--- config.mk ---
export PLATFORM = asap7
export DESIGN_NAME = r4_booth_seq_mul
export DESIGN_NICKNAME = d
export VERILOG_FILES = /design/src/rtl/r4_mul_pkg.sv /design/src/rtl/booth_r4_enc.sv /design/src/rtl/r4_booth_seq_mul.sv
export SDC_FILE = /design/constraint.sdc
export NUM_CORES = 1
export LEC_CHECK = 0
export ABC_AREA = 0
export BUFFER_PORTS_ARGS = -buffer_cell BUFx2_ASAP7_75t_R
export CAP_MARGIN = 20
export CORE_ASPECT_RATIO = 0.6
export CORE_MARGIN = 1
export CORE_UTILIZATION = 30
export CORNER = BC
export CTS_CLUSTER_DIAMETER = 5
export DETAILED_ROUTE_END_ITERATION = 8
export GPL_ROUTABILITY_DRIVEN = 0
export GPL_TIMING_DRIVEN = 0
export SLEW_MARGIN = 10
export SYNTH_ARGS = -nofsm -noshare
export SYNTH_HDL_FRONTEND = slang
export SYNTH_SLANG_ARGS = --single-unit
--- constraint.sdc ---
# times in ps, capacitances in fF
create_clock -name clk -period 413 [get_ports clk]
set_clock_uncertainty 10 [all_clocks]
set_input_delay 41.3 -clock clk [delete_from_list [all_inputs] [get_ports clk]]
set_output_delay 41.3 -clock clk [all_outputs]
set_load 3 [all_outputs]
--- src/rtl/r4_mul_pkg.sv ---
// Shared types for the radix-4 Booth sequential multiplier: FSM states,
// recoded digit encoding and the iteration count helper.
package r4_mul_pkg;

    typedef enum logic [1:0] {
        IDLE,
        CALC,
        DONE
    } state_t;

    // Booth digit as magnitude select plus sign: one -> |X|, two -> 2|X|.
    typedef struct packed {
        logic neg;
        logic one;
        logic two;
    } booth_digit_t;

    // One digit per multiplier bit pair, plus one extra digit so that
    // zero-extended unsigned operands recode exactly.
    function automatic int n_iter(input int dwidth);
        return dwidth / 2 + 1;
    endfunction

endpackage

--- src/rtl/booth_r4_enc.sv ---
// Radix-4 Booth recoder: {y[2i+1], y[2i], y[2i-1]} -> {neg, one, two}.
module booth_r4_enc
    import r4_mul_pkg::*;
(
    input  logic [2:0] bits,
    output logic       neg,
    output logic       one,
    output logic       two
);

    booth_digit_t digit;

    always_comb begin
        // NOTE: every always_comb output gets a default first, so no path
        // through the case can leave it unassigned and infer a latch.
        digit = '0;
        case (bits)
            3'b001, 3'b010: digit.one = 1'b1;
            3'b011:         digit.two = 1'b1;
            3'b100:         begin digit.neg = 1'b1; digit.two = 1'b1; end
            3'b101, 3'b110: begin digit.neg = 1'b1; digit.one = 1'b1; end
            default:        digit = '0;
        endcase
    end

    assign neg = digit.neg;
    assign one = digit.one;
    assign two = digit.two;

endmodule

--- src/rtl/r4_booth_seq_mul.sv ---
// Sequential radix-4 Booth multiplier, signed or unsigned per operation,
// with valid/ready handshakes on both the operand and the product side.
module r4_booth_seq_mul
    import r4_mul_pkg::*;
#(
    parameter int DWIDTH = 8,
    parameter int OWIDTH = 2 * DWIDTH
) (
    input  logic              clk,
    input  logic              rstn,
    input  logic              i_valid,
    output logic              i_ready,
    input  logic              i_signed,
    input  logic [DWIDTH-1:0] Xin,
    input  logic [DWIDTH-1:0] Yin,
    output logic              o_valid,
    input  logic              o_ready,
    output logic [OWIDTH-1:0] Zout,
    output logic              busy
);

    localparam int N_ITER = n_iter(DWIDTH);
    localparam int CW     = $clog2(N_ITER + 1);
    localparam int HW     = DWIDTH + 3;   // accumulator upper half / partial product
    localparam int LW     = 2 * N_ITER;   // bits shifted out over the whole operation
    localparam int AW     = HW + LW;

    state_t              state;
    logic [CW-1:0]       cnt;
    logic [DWIDTH:0]     x_reg;
    logic [DWIDTH+2:0]   y_reg;   // {extended Y, y[-1]}
    logic [AW-1:0]       acc;

    booth_digit_t        digit;
    logic [HW-1:0]       pp;
    logic [HW-1:0]       pp_add;
    logic [HW-1:0]       sum;
    logic [AW-1:0]       acc_next;

    booth_r4_enc u_enc (
        .bits (y_reg[2:0]),
        .neg  (digit.neg),
        .one  (digit.one),
        .two  (digit.two)
    );

    // Negative digits use one's complement with the +1 as adder carry-in.
    always_comb begin
        pp = '0;
        if (digit.two)
            pp = {x_reg[DWIDTH], x_reg, 1'b0};
        else if (digit.one)
            pp = {{2{x_reg[DWIDTH]}}, x_reg};
        pp_add   = digit.neg ? ~pp : pp;
        sum      = acc[AW-1:LW] + pp_add + HW'(digit.neg);
        acc_next = $signed({sum, acc[LW-1:0]}) >>> 2;
    end

    assign i_ready = (state == IDLE) && rstn;
    assign busy    = (state != IDLE);

    always_ff @(posedge clk) begin
        // NOTE: sequential state is updated only with non-blocking assignments
        // so every register samples the values from before this edge.
        if (!rstn) begin
            state   <= IDLE;
            cnt     <= '0;
            x_reg   <= '0;
            y_reg   <= '0;
            acc     <= '0;
            Zout    <= '0;
            o_valid <= 1'b0;
        end else begin
            case (state)
                IDLE: begin
                    if (i_valid) begin
                        x_reg <= {i_signed & Xin[DWIDTH-1], Xin};
                        y_reg <= {{2{i_signed & Yin[DWIDTH-1]}}, Yin, 1'b0};
                        acc   <= '0;
                        cnt   <= '0;
                        state <= CALC;
                    end
                end
                CALC: begin
                    acc   <= acc_next;
                    y_reg <= {{2{y_reg[DWIDTH+2]}}, y_reg[DWIDTH+2:2]};
                    cnt   <= cnt + 1'b1;
                    if (cnt == CW'(N_ITER - 1)) begin
                        Zout    <= acc_next[OWIDTH-1:0];
                        o_valid <= 1'b1;
                        state   <= DONE;
                    end
                end
                DONE: begin
                    if (o_ready) begin
                        o_valid <= 1'b0;
                        state   <= IDLE;
                    end
                end
                default: state <= IDLE;
            endcase
        end
    end

endmodule

======== After elaboration in Yosys (flattened, before gate mapping) ========
Index checks and enable logic that the tools add are counted.
word-level totals
  register bits after elaboration ......... 63
  input port bits ......................... 21
  output and inout bits ................... 19
  logic and storage cells ................. 60
operators by class
  add/subtract/negate cells ............... 3
  equality and inequality tests ........... 12
  multiplexer cells ....................... 19
  bitwise gates (word level) .............. 4
  reduce and logical (&&, ||, !) cells .... 14
operator list
  operator             count
  $mux 11              4
  $pmux 21 s2          1
  $pmux 11 s2          1
  $mux 21              1
  $eq 3x3->1 const B   4
  $add 11x1->11        1
  $add 11x11->11       1
  $not 11->11          1
  $reduce_and 3->1     3
  $eq 3x2->1 const B   2
  $mux 2               3
  $ne 2x2->1 const B   3
  $pmux 2 s3           1
  $pmux 3 s2           1
  $reduce_and 2->1     3
  $reduce_bool 2->1    3
  $mux 1               5
  $reduce_or 4->1      1
  $add 3x1->3 const B  1
  $eq 3x1->1 const B   1
  $mux 3               1
  $reduce_or 3->1      1
  $and 1x1->1          2
  $eq 2x1->1 const B   1
  other kinds (6)      6

======== Depth between registers and ports, before layout ========
Gate-level depths: netlist (run 1).
  word-level depth ........................ 10
  mapped depth ............................ 13
  mapped depth without buffers ............ 11

======== Hierarchy ========
A second synthesis (run 1) with hierarchy kept.
second synthesis, totals
  cell total of the unflattened synthesis .. 387
  area, all modules ....................... 49.280 um^2
modules (own cells, without submodules)
  module            times used  cells an instance  area an instance (um^2)  seq. area each (um^2)
  r4_booth_seq_mul  1           381                48.683                   17.204
  booth_r4_enc      1           6                  0.598                    0.000

======== Worst setup path before layout (run 1) ========
Ideal clock, no wire load.
  kind .................................... reg-to-reg
  start ................................... reg y_reg[1]
  end ..................................... reg acc[16]
  library setup time ...................... 15.1 ps
  data arrival time ....................... 287.4 ps
  required time ........................... 387.9 ps
  path slack .............................. 100.5 ps
  cell stages (with the launch flop) ...... 13
  path buffers ............................ 1
  period minus slack after synthesis ...... 312.5 ps
  cell sequence ........................... DFFHQNx1 > BUFx6f > XOR2x2 > AND2x2 > AO21x2 > FAx1 > MAJx2 > MAJx2 > MAJx2 > MAJx2 > AOI221x1 > OA211x2 > OA31x2
on the way
  word-level cells in the longest chain between the ends .. 10
  elaborated cells between the ends (all ways) .. 19
  classes of those cells .................. 2 x add/sub; 6 x eq/ne; 7 x mux; 1 x bitwise; 3 x reduce/logical
RTL lines
  element                                   line                    text
  from (decl)                               r4_booth_seq_mul.sv:31  logic [DWIDTH+2:0] y_reg;
  from (signal assigned)                    r4_booth_seq_mul.sv:78  y_reg <= {{2{i_signed & Yin[DWIDTH-1]}}, Yin, 1'b0};
  from (signal assigned)                    r4_booth_seq_mul.sv:86  y_reg <= {{2{y_reg[DWIDTH+2]}}, y_reg[DWIDTH+2:2]};
  $eq 3x1->1, or another cell as far along  booth_r4_enc.sv:17      case (bits)
  $reduce_or 4->1 (no source line)          --
  $mux 1                                    booth_r4_enc.sv:17
  $mux 11                                   r4_booth_seq_mul.sv:52  else if (digit.one)
  $mux 11                                   r4_booth_seq_mul.sv:50  if (digit.two)
  $not 11->11                               r4_booth_seq_mul.sv:54  pp_add = digit.neg ? ~pp : pp;
  $mux 11                                   r4_booth_seq_mul.sv:54
  $add 11x11->11                            r4_booth_seq_mul.sv:55  sum = acc[AW-1:LW] + pp_add + HW'(digit.neg);
  $add 11x1->11 *                           r4_booth_seq_mul.sv:55
  $pmux 21 s2 *                             r4_booth_seq_mul.sv:74  case (state)
  to (signal assigned)                      r4_booth_seq_mul.sv:85  acc <= acc_next;
  to (decl)                                 r4_booth_seq_mul.sv:32  logic [AW-1:0] acc;
Mark *: on every way between the ends. The rest lies on a longest branch, timed or not.
A chain may end at the register's enable or synchronous reset.

======== Worst setup path in the final report (run 1) ========
  start ................................... reg y_reg[0]
  end ..................................... reg acc[16]
The elaborated chain is that of the path after synthesis.

==> results of run 1 <==
==> kinds of logic (layout without fill, tap and decap cells) <==
group                      after synthesis  after routing
buffers and inverters                   84            139
DFF                                     59             59
xor gates and xnor gates                23             23
adders and majority gates                9              9
AOI/OAI and AO/OA                      121            121
and+or+nand+nor                         90             90
==> report_power, final <==
group	leakage, nW	switching [mW]	internal, mW
Sequential	9.64	0.00843	0.227
Combinational	27.0	0.0686	0.0692
Clock	1.26	0.105	0.0661
Total	37.9	0.182	0.362
==> per-layer routing <==
layer	up-vias	global-route usage, %	part of all wire, %
M1	1450	-	-
M2	2065	15.9	49
M3	185	9.20	40
M4	29	2.39	8.8
M5	0	1.38	2.5
M6	0	0	0
M7	-	0	0
==> area by class of cell <==
class | instances | area, sq um | area share (%)
well taps | 74 | 2.16 | 3.72
flip-flops and latches | 59 | 17.2 | 29.7
multi-input cells | 243 | 28.5 | 49.1
plain buffers | 31 | 2.87 | 4.95
clock buffers | 9 | 0.919 | 1.58
inverters | 53 | 2.36 | 4.07
clock inverters | 7 | 1.14 | 1.96
repair buffers | 39 | 2.84 | 4.90
==> cell usage after synthesis, types with 2 or more instances <==
cell / instances / share of area [%]
AO221x1: 5 / 1.4
AOI22x1: 4 / 1.1
NOR3x1: 4 / 1.3
XOR2x2: 9 / 2.8
AND4x1: 3 / 0.60
NOR2x1: 7 / 1.2
MAJx2: 8 / 2.1
OA21x2: 11 / 2.2
BUFx6f: 5 / 1.4
AO21x1: 22 / 3.8
OA211x2: 38 / 8.7
OR2x2: 3 / 0.52
AOI221x1: 5 / 2.0
XNOR2x2: 13 / 4.1
AOI21x1: 3 / 0.69
BUFx2: 23 / 3.3
OR3x1: 9 / 1.5
NAND3x1: 2 / 0.63
AND2x2: 24 / 4.1
NAND2x1: 19 / 3.3
AO32x1: 13 / 3.0
AND3x1: 14 / 2.4
OAI22x1: 4 / 1.1
INVx1: 52 / 4.5
AOI211x1: 9 / 3.1
OA31x2: 2 / 0.86
DFFHQNx1: 59 / 34
==> worst max-delay path by stage <==
stage | depth (start not counted) | from | slack, ps | to
final | 12 | y_reg[0] | 93 | acc[16]
after global routing | 12 | y_reg[0] | 84 | acc[16]
after CTS | 12 | y_reg[0] | 93 | acc[16]
after detailed placement | 12 | y_reg[1] | 90 | acc[16]
after global placement | 12 | y_reg[1] | 91 | acc[16]
after floorplan | 12 | y_reg[1] | 100 | acc[16]
==> metrics by stage <==
step,power [mW],hold slack [ps]
floorplan,0.361,28.2
global placement,0.380,29.4
detailed placement,0.381,29.4
CTS,0.546,1.26
global route,0.558,0.535
finish,0.544,2.13
==> tightest hold or removal path: stages <==
cell     delay, ps
BUFx2           11
OR3x1           12
AOI21x1          7
==> out/results.ini, run 1 <==
[outcome]
status=finished clean

[final_layout]
mostFrequentLayoutCell=BUFx2
final_nets=458
fillerInstances=778
mostFrequentLayoutCells=62 x BUFx2, 59 x DFFHQNx1, 52 x INVx1
post_layout_nonfiller_instances=515
final_area_sq_um=58.0
share_of_post_route_cells_with_drive_strength_above_1_pct=45.8
insertedDiodeCount=0
finish.utilization_pct=34.6
largest_register_ffs=17
layout-area-overhead-vs-synth_pct=13.9

[die]
top_level_ports=40
core-area_sq_um=168
dieWidth_um=18.8
start_util_pct=30.4
die-height_um=12.1
fp-row-count=37
die_area_sq_um=228

[sta]
max_freq_mhz=3130
setup_viol=0
maxSlewViolCount=0
report.final.hold_viol_count=0
layout_worst_path_cycle_share_pct=77.4
final.setup.worst_slack_ps=93.3
timing.final.crit_period_ps=320
slew_headroom_pct=81.5
timing.setup.tns_ps=0
rsz0062_at_grt=no
worstMarginPinSlew_ps=59.1

[clock_network]
cts_hold_buf=0
cts.htree.levels=3
cts_setup_buffers=0
cts_tree=built
path_clk_slew_ps=18
cts-resized-gates=0
cts-buffers-inserted=9
clock_latency_ps=48
clk_path_buf_depth=2
clock_sinks=59
clock_tree.root_cell=BUFx4

[worst_setup_path]
critPathMaxFanout=8
worst_path_arrival_time_ps=350
critical_path_buf_inv_count=1
crit-reg2reg-launch=y_reg[0]
critical_path.cell_chain=BUFx6f, XOR2x2, AND2x2, AO21x2, FAx1, MAJx2, MAJx2, MAJx2, MAJx2, AOI221x1, OA211x2, OA31x2
critical_path.most_common_cell=MAJx2
worst_reg2reg_endpoint=acc[16]
worst_path_max_delay_cell=DFFHQNx1
worstPathRequired_ps=444
rr_worst_depth=12
path_delay_family=adder cells
setup.reg_to_reg.worst_slack_ps=93
timing.critical_path.slowest_cell_delay_ps=40
capturing_element_type_of_the_critical_path=flop
cp-start-kind=flop
setup.worst_path.class=flop to flop

[placement]
numPortBuffers=39
dp.final_hpwl_um=842
dp_worst_setup_slack_ps=89.9
detailed_place.area_sq_um=55.9
place.detailed.instances=499

[route]
wl_m2_um=536
route.detailed.drc=0
antenna_left=0
drtPass1Iterations=4
routed_wirelength_um=1100
m3_length_um=436
drtIter0Drc=78
vias=3729
dr_wl_m4_um=97
post_drt_wl_per_cell_um=2.13
vias_per_cell=7.24

[synthesis]
ys.warnings.count=1
syn-cell-area_sq_um=50.9
post_synth_and_or_nand_nor_area_fraction_pct=16.9
postSynthCellCount=386
synth_compound_gate_area_share_pct=29.3
synth-async-reset-ratio_pct=0
syn_area_per_cell_sq_um=0.132
yosys.cell_types.count=43
synth_comb_area_leader=compound AO/OA/AOI/OAI gates
synth_xor_area_share_pct=7.27
mapped_nets=408
synth.ff_latch_count=59
synth_fa_ha_area_share_pct=2.46
ys_dominant_reg_cell=DFFHQNx1
synth.yosys.seq_area_share_pct=33.8

[global_route]
grt_first_pass_wirelength_um=1700
grt-ovfl-total=0
grt_start_max_net_pins=14
first_global_vias=3272
globalRouteTotalUtil_pct=5.84

[run]
max_cap_viol_count=0

[power]
power_dens_cells_mw_per_mm2=9370
static_power_due_to_leakage_nw=37.9
ir_drop_v=0.00195

[min_path]
min_path_cells=3
hold-path-endpoint=state[1]
worstHoldPathType=primary input to flop
hp-start=o_ready

(Power assumes the default switching activity.)
==> inputs of run 2 (changes only) <==
--- a/config.mk
+++ b/config.mk
@@ -5,7 +5,7 @@
 export SDC_FILE = /design/constraint.sdc
 export NUM_CORES = 1
 export LEC_CHECK = 0
-export ABC_AREA = 0
+export ABC_AREA = 1
 export BUFFER_PORTS_ARGS = -buffer_cell BUFx2_ASAP7_75t_R
 export CAP_MARGIN = 20
 export CORE_ASPECT_RATIO = 0.6
==> constraint.sdc (replaced) <==
# times in ps, capacitances in fF
create_clock -name clk -period 260 [get_ports clk]
set_clock_uncertainty 10 [all_clocks]
set_input_delay 26 -clock clk [delete_from_list [all_inputs] [get_ports clk]]
set_output_delay 26 -clock clk [all_outputs]
set_load 3 [all_outputs]
==> run 2 against run 1 <==
Effect of this change: the run now ends with setup timing unresolved; sequential power rose by 61%; sequential share of layout area decreased by 5.7 points; total power is 87% higher; die area up 11%; largest cell class unchanged; routed wire length grew 23%; global-route usage grew 0.76 points; area after synthesis increased by 13%.
==> out/results.ini, run 2 <==
[clock_network]
clock_latency_ps=47  ; was 48 ps
clock_sinks=59  ; unchanged
clk_path_buf_depth=2  ; unchanged
cts.htree.levels=3  ; unchanged
clock_tree.root_cell=BUFx4  ; unchanged
path_clk_slew_ps=17  ; was 18 ps
cts-buffers-inserted=9  ; unchanged
cts_tree=built  ; unchanged

[route]
vias_per_cell=6.60  ; was 7.24
drtIter0Drc=36  ; was 78
antenna_left=0  ; unchanged
vias=4567  ; was 3729
post_drt_wl_per_cell_um=1.95  ; was 2.13 um
route.detailed.drc=0  ; unchanged
routed_wirelength_um=1350  ; was 1100 um
drtPass1Iterations=2  ; was 4

[die]
core-area_sq_um=188  ; was 168 sq um
top_level_ports=40  ; unchanged
die_area_sq_um=253  ; was 228 sq um
dieWidth_um=19.9  ; was 18.8 um
die-height_um=12.7  ; was 12.1 um
fp-row-count=39  ; was 37
start_util_pct=30.6  ; was 30.4%

[sta]
final.setup.worst_slack_ps=-26.9  ; was 93.3 ps
setup_viol=13  ; was 0
worstMarginPinSlew_ps=82.6  ; was 59.1 ps
report.final.hold_viol_count=0  ; unchanged
layout_worst_path_cycle_share_pct=110  ; was 77.4%
slew_headroom_pct=74.2  ; was 81.5%
maxSlewViolCount=0  ; unchanged
max_freq_mhz=3490  ; was 3130 MHz
timing.final.crit_period_ps=287  ; was 320 ps
rsz0062_at_grt=yes  ; was no

[final_layout]
largest_register_ffs=17  ; unchanged
mostFrequentLayoutCell=INVx1  ; was BUFx2
seq_area_sq_um=17.2  ; unchanged
final_area_sq_um=71.9  ; was 58.0 sq um
finish.utilization_pct=38.3  ; was 34.6%
final_nets=631  ; was 458
insertedDiodeCount=0  ; unchanged
mostFrequentLayoutCells=87 x INVx1, 82 x BUFx2, 61 x OA21x2  ; was 62 x BUFx2, 59 x DFFHQNx1, 52 x INVx1
share_of_post_route_cells_with_drive_strength_above_1_pct=44.3  ; was 45.8%
layout-area-overhead-vs-synth_pct=25.0  ; was 13.9%
fillerInstances=894  ; was 778
multi_input_comb_area_sq_um=34.7  ; was 28.5 sq um

[worst_setup_path]
worst_setup_path_endpoint=Zout[13]  ; was acc[16]
rr_worst_depth=14  ; was 12
worst_path_arrival_time_ps=315  ; was 350 ps
capturing_element_type_of_the_critical_path=flop  ; unchanged
worst_path_max_delay_cell=DFFHQNx1  ; unchanged
setup.worst_path.class=flop to flop  ; unchanged
worst_reg2reg_endpoint=Zout[13]  ; was acc[16]
worstPathRequired_ps=288  ; was 444 ps
crit-reg2reg-launch=y_reg[0]  ; unchanged
timing.critical_path.slowest_cell_delay_ps=40  ; about the same
timing.critical_path.from=y_reg[0]  ; unchanged
critPathMaxFanout=6  ; was 8
setup.reg_to_reg.worst_slack_ps=-27  ; was 93 ps
critical_path.cell_chain=BUFx6f, XNOR2x2, BUFx6f, NOR2x2, INVx2, AOI21x1, BUFx3, OAI21x1, NAND2x1, NAND2x1, OAI21x1, XNOR2x1, BUFx3, OA21x2  ; was BUFx6f, XOR2x2, AND2x2, AO21x2, FAx1, MAJx2, MAJx2, MAJx2, MAJx2, AOI221x1, OA211x2, OA31x2
cp-start-kind=flop  ; unchanged

[synthesis]
mapped_nets=508  ; was 408
ys_dominant_reg_cell=DFFHQNx1  ; unchanged
postSynthCellCount=486  ; was 386
synth-async-reset-ratio_pct=0  ; unchanged
synth.ff_latch_count=59  ; unchanged
yosysMostFrequentCell=INVx1  ; was DFFHQNx1
syn_area_per_cell_sq_um=0.118  ; was 0.132 sq um
synth_top_area_share_pct=29.9  ; was 33.8%
synth_top_cells_by_area=DFFHQNx1 30%, OA21x2 11%, AOI21x1 8.1%  ; was DFFHQNx1 34%, OA211x2 8.7%, INVx1 4.5%
netlist.top_cell.by_area=DFFHQNx1  ; unchanged
syn-cell-area_sq_um=57.5  ; was 50.9 sq um
yosys.cell_types.count=29  ; was 43
synth.yosys.seq_area_share_pct=29.9  ; was 33.8%
synth_commonest_cells=90 x INVx1, 61 x OA21x2, 59 x DFFHQNx1, 40 x AOI21x1, 36 x OAI21x1  ; was 59 x DFFHQNx1, 52 x INVx1, 38 x OA211x2, 24 x AND2x2, 23 x BUFx2
ys.warnings.count=1  ; unchanged

[global_route]
grt_first_pass_wirelength_um=2090  ; was 1700 um
globalRouteTotalUtil_pct=6.61  ; was 5.84%
first_global_vias=4166  ; was 3272
grt-ovfl-total=0  ; unchanged
grt_start_max_net_pins=11  ; was 14

[power]
static_power_due_to_leakage_nw=48.0  ; was 37.9 nW
ir_drop_v=0.00365  ; was 0.00195 V
power_dens_cells_mw_per_mm2=14200  ; was 9370 mW/mm^2

[placement]
numPortBuffers=39  ; unchanged
dp.final_hpwl_um=1030  ; was 842 um
detailed_place.area_sq_um=63.0  ; was 55.9 sq um

[outcome]
status=finished with violations  ; was finished clean
violations_in_the_final_reports=setup timing

[min_path]
worstHoldPathType=primary input to flop  ; unchanged

[run]
max_cap_viol_count=0  ; unchanged

## run 2: cell count changes after synthesis, moves of 6 or more
cell      delta
OA21x2      +50
INVx1       +38
AOI21x1     +37
OAI21x1     +35
OA211x2     -34
NOR2x1      +19
XNOR2x2     -12
NOR3x1      +11
NAND2x1     +10
OR3x1        -9
AOI211x1     -8
MAJx2        -8
NAND3x1      +8
BUFx2        -6
## run 2: per-stage QoR
stage | power (mW) | instances | hold WS, ps | setup WS (ps) | TNS (ps)
floorplan | 0.609 | 486 | 21.6 | -31.4 | -221
global placement | 0.642 | 603 | 33.2 | -56.7 | -624
detailed placement | 0.644 | 603 | 33.1 | -62.5 | -679
CTS | 1.01 | 680 | 0.205 | -22.6 | -222
global route | 1.05 | 692 | 0.242 | -32.1 | -373
finish | 1.02 | 692 | 2.42 | -26.9 | -287
## run 2: worst max-delay path: cells and delay by family (launching register included)
kind	cells	cell delay, ps
AOI/OAI and AO/OA	4	53
xor gates and xnor gates	2	53
buffers and inverters	5	78
DFF	1	40
and+or+nand+nor	3	37
## run 2: where the power goes
group / internal [mW] / switching, mW
Clock: 0.186 / 0.136
Sequential: 0.362 / 0.0156
Combinational: 0.147 / 0.170
Total: 0.695 / 0.322
## run 2: cell type report
class,instances,share of cell area (%)
plain buffers,22,2.90
clock buffers,14,2.64
clock inverters,2,0.203
inverters,96,6.11
multi-input cells,309,48.3
flip-flops and latches,59,23.9
well taps,78,3.17
repair buffers,112,12.7
## run 2: per-layer routing
metal  track usage, %  share of wire [%]  wire [um]
M2               18.6                 48        650
M3               10.5                 40        541
M4               2.15                 10        138
M5               1.38                1.5         20
M6                  0                  0          0
M7                  0                  0          0
## run 2: how the worst min path moves through the flow
stage | slack, ps | endpoint | cells after the start | start
CTS | 0.2 | o_valid | 4 | o_ready
finish | 2 | o_valid | 4 | o_ready
detailed placement | 33 | x_reg[3] | 2 | Xin[3]
global placement | 33 | x_reg[3] | 2 | Xin[3]
floorplan | 22 | x_reg[0] | 1 | Xin[0]
global route | 0.2 | o_valid | 4 | o_ready
## run 2: timing repair
action	4_1_cts	5_1_grt
hold endpoints to repair	21	0
setup buffers	36	12
setup endpoints to repair	17	14
hold buffers	25	0
resized for setup	12	0
cloned	0	0
pin swaps	41	22
## run 2: logic make-up (layout without fill, tap and decap cells)
logic type	after synthesis	in the layout	synth area share, %
flip-flops	59	59	29.9
buffers and inverters	118	246	10.8
AO/OA/AOI/OAI	177	177	33.7
XOR/XNOR	8	8	2.26
adder cells (fa/ha/maj)	1	1	0.355
AND/OR/NAND/NOR	123	123	23.0
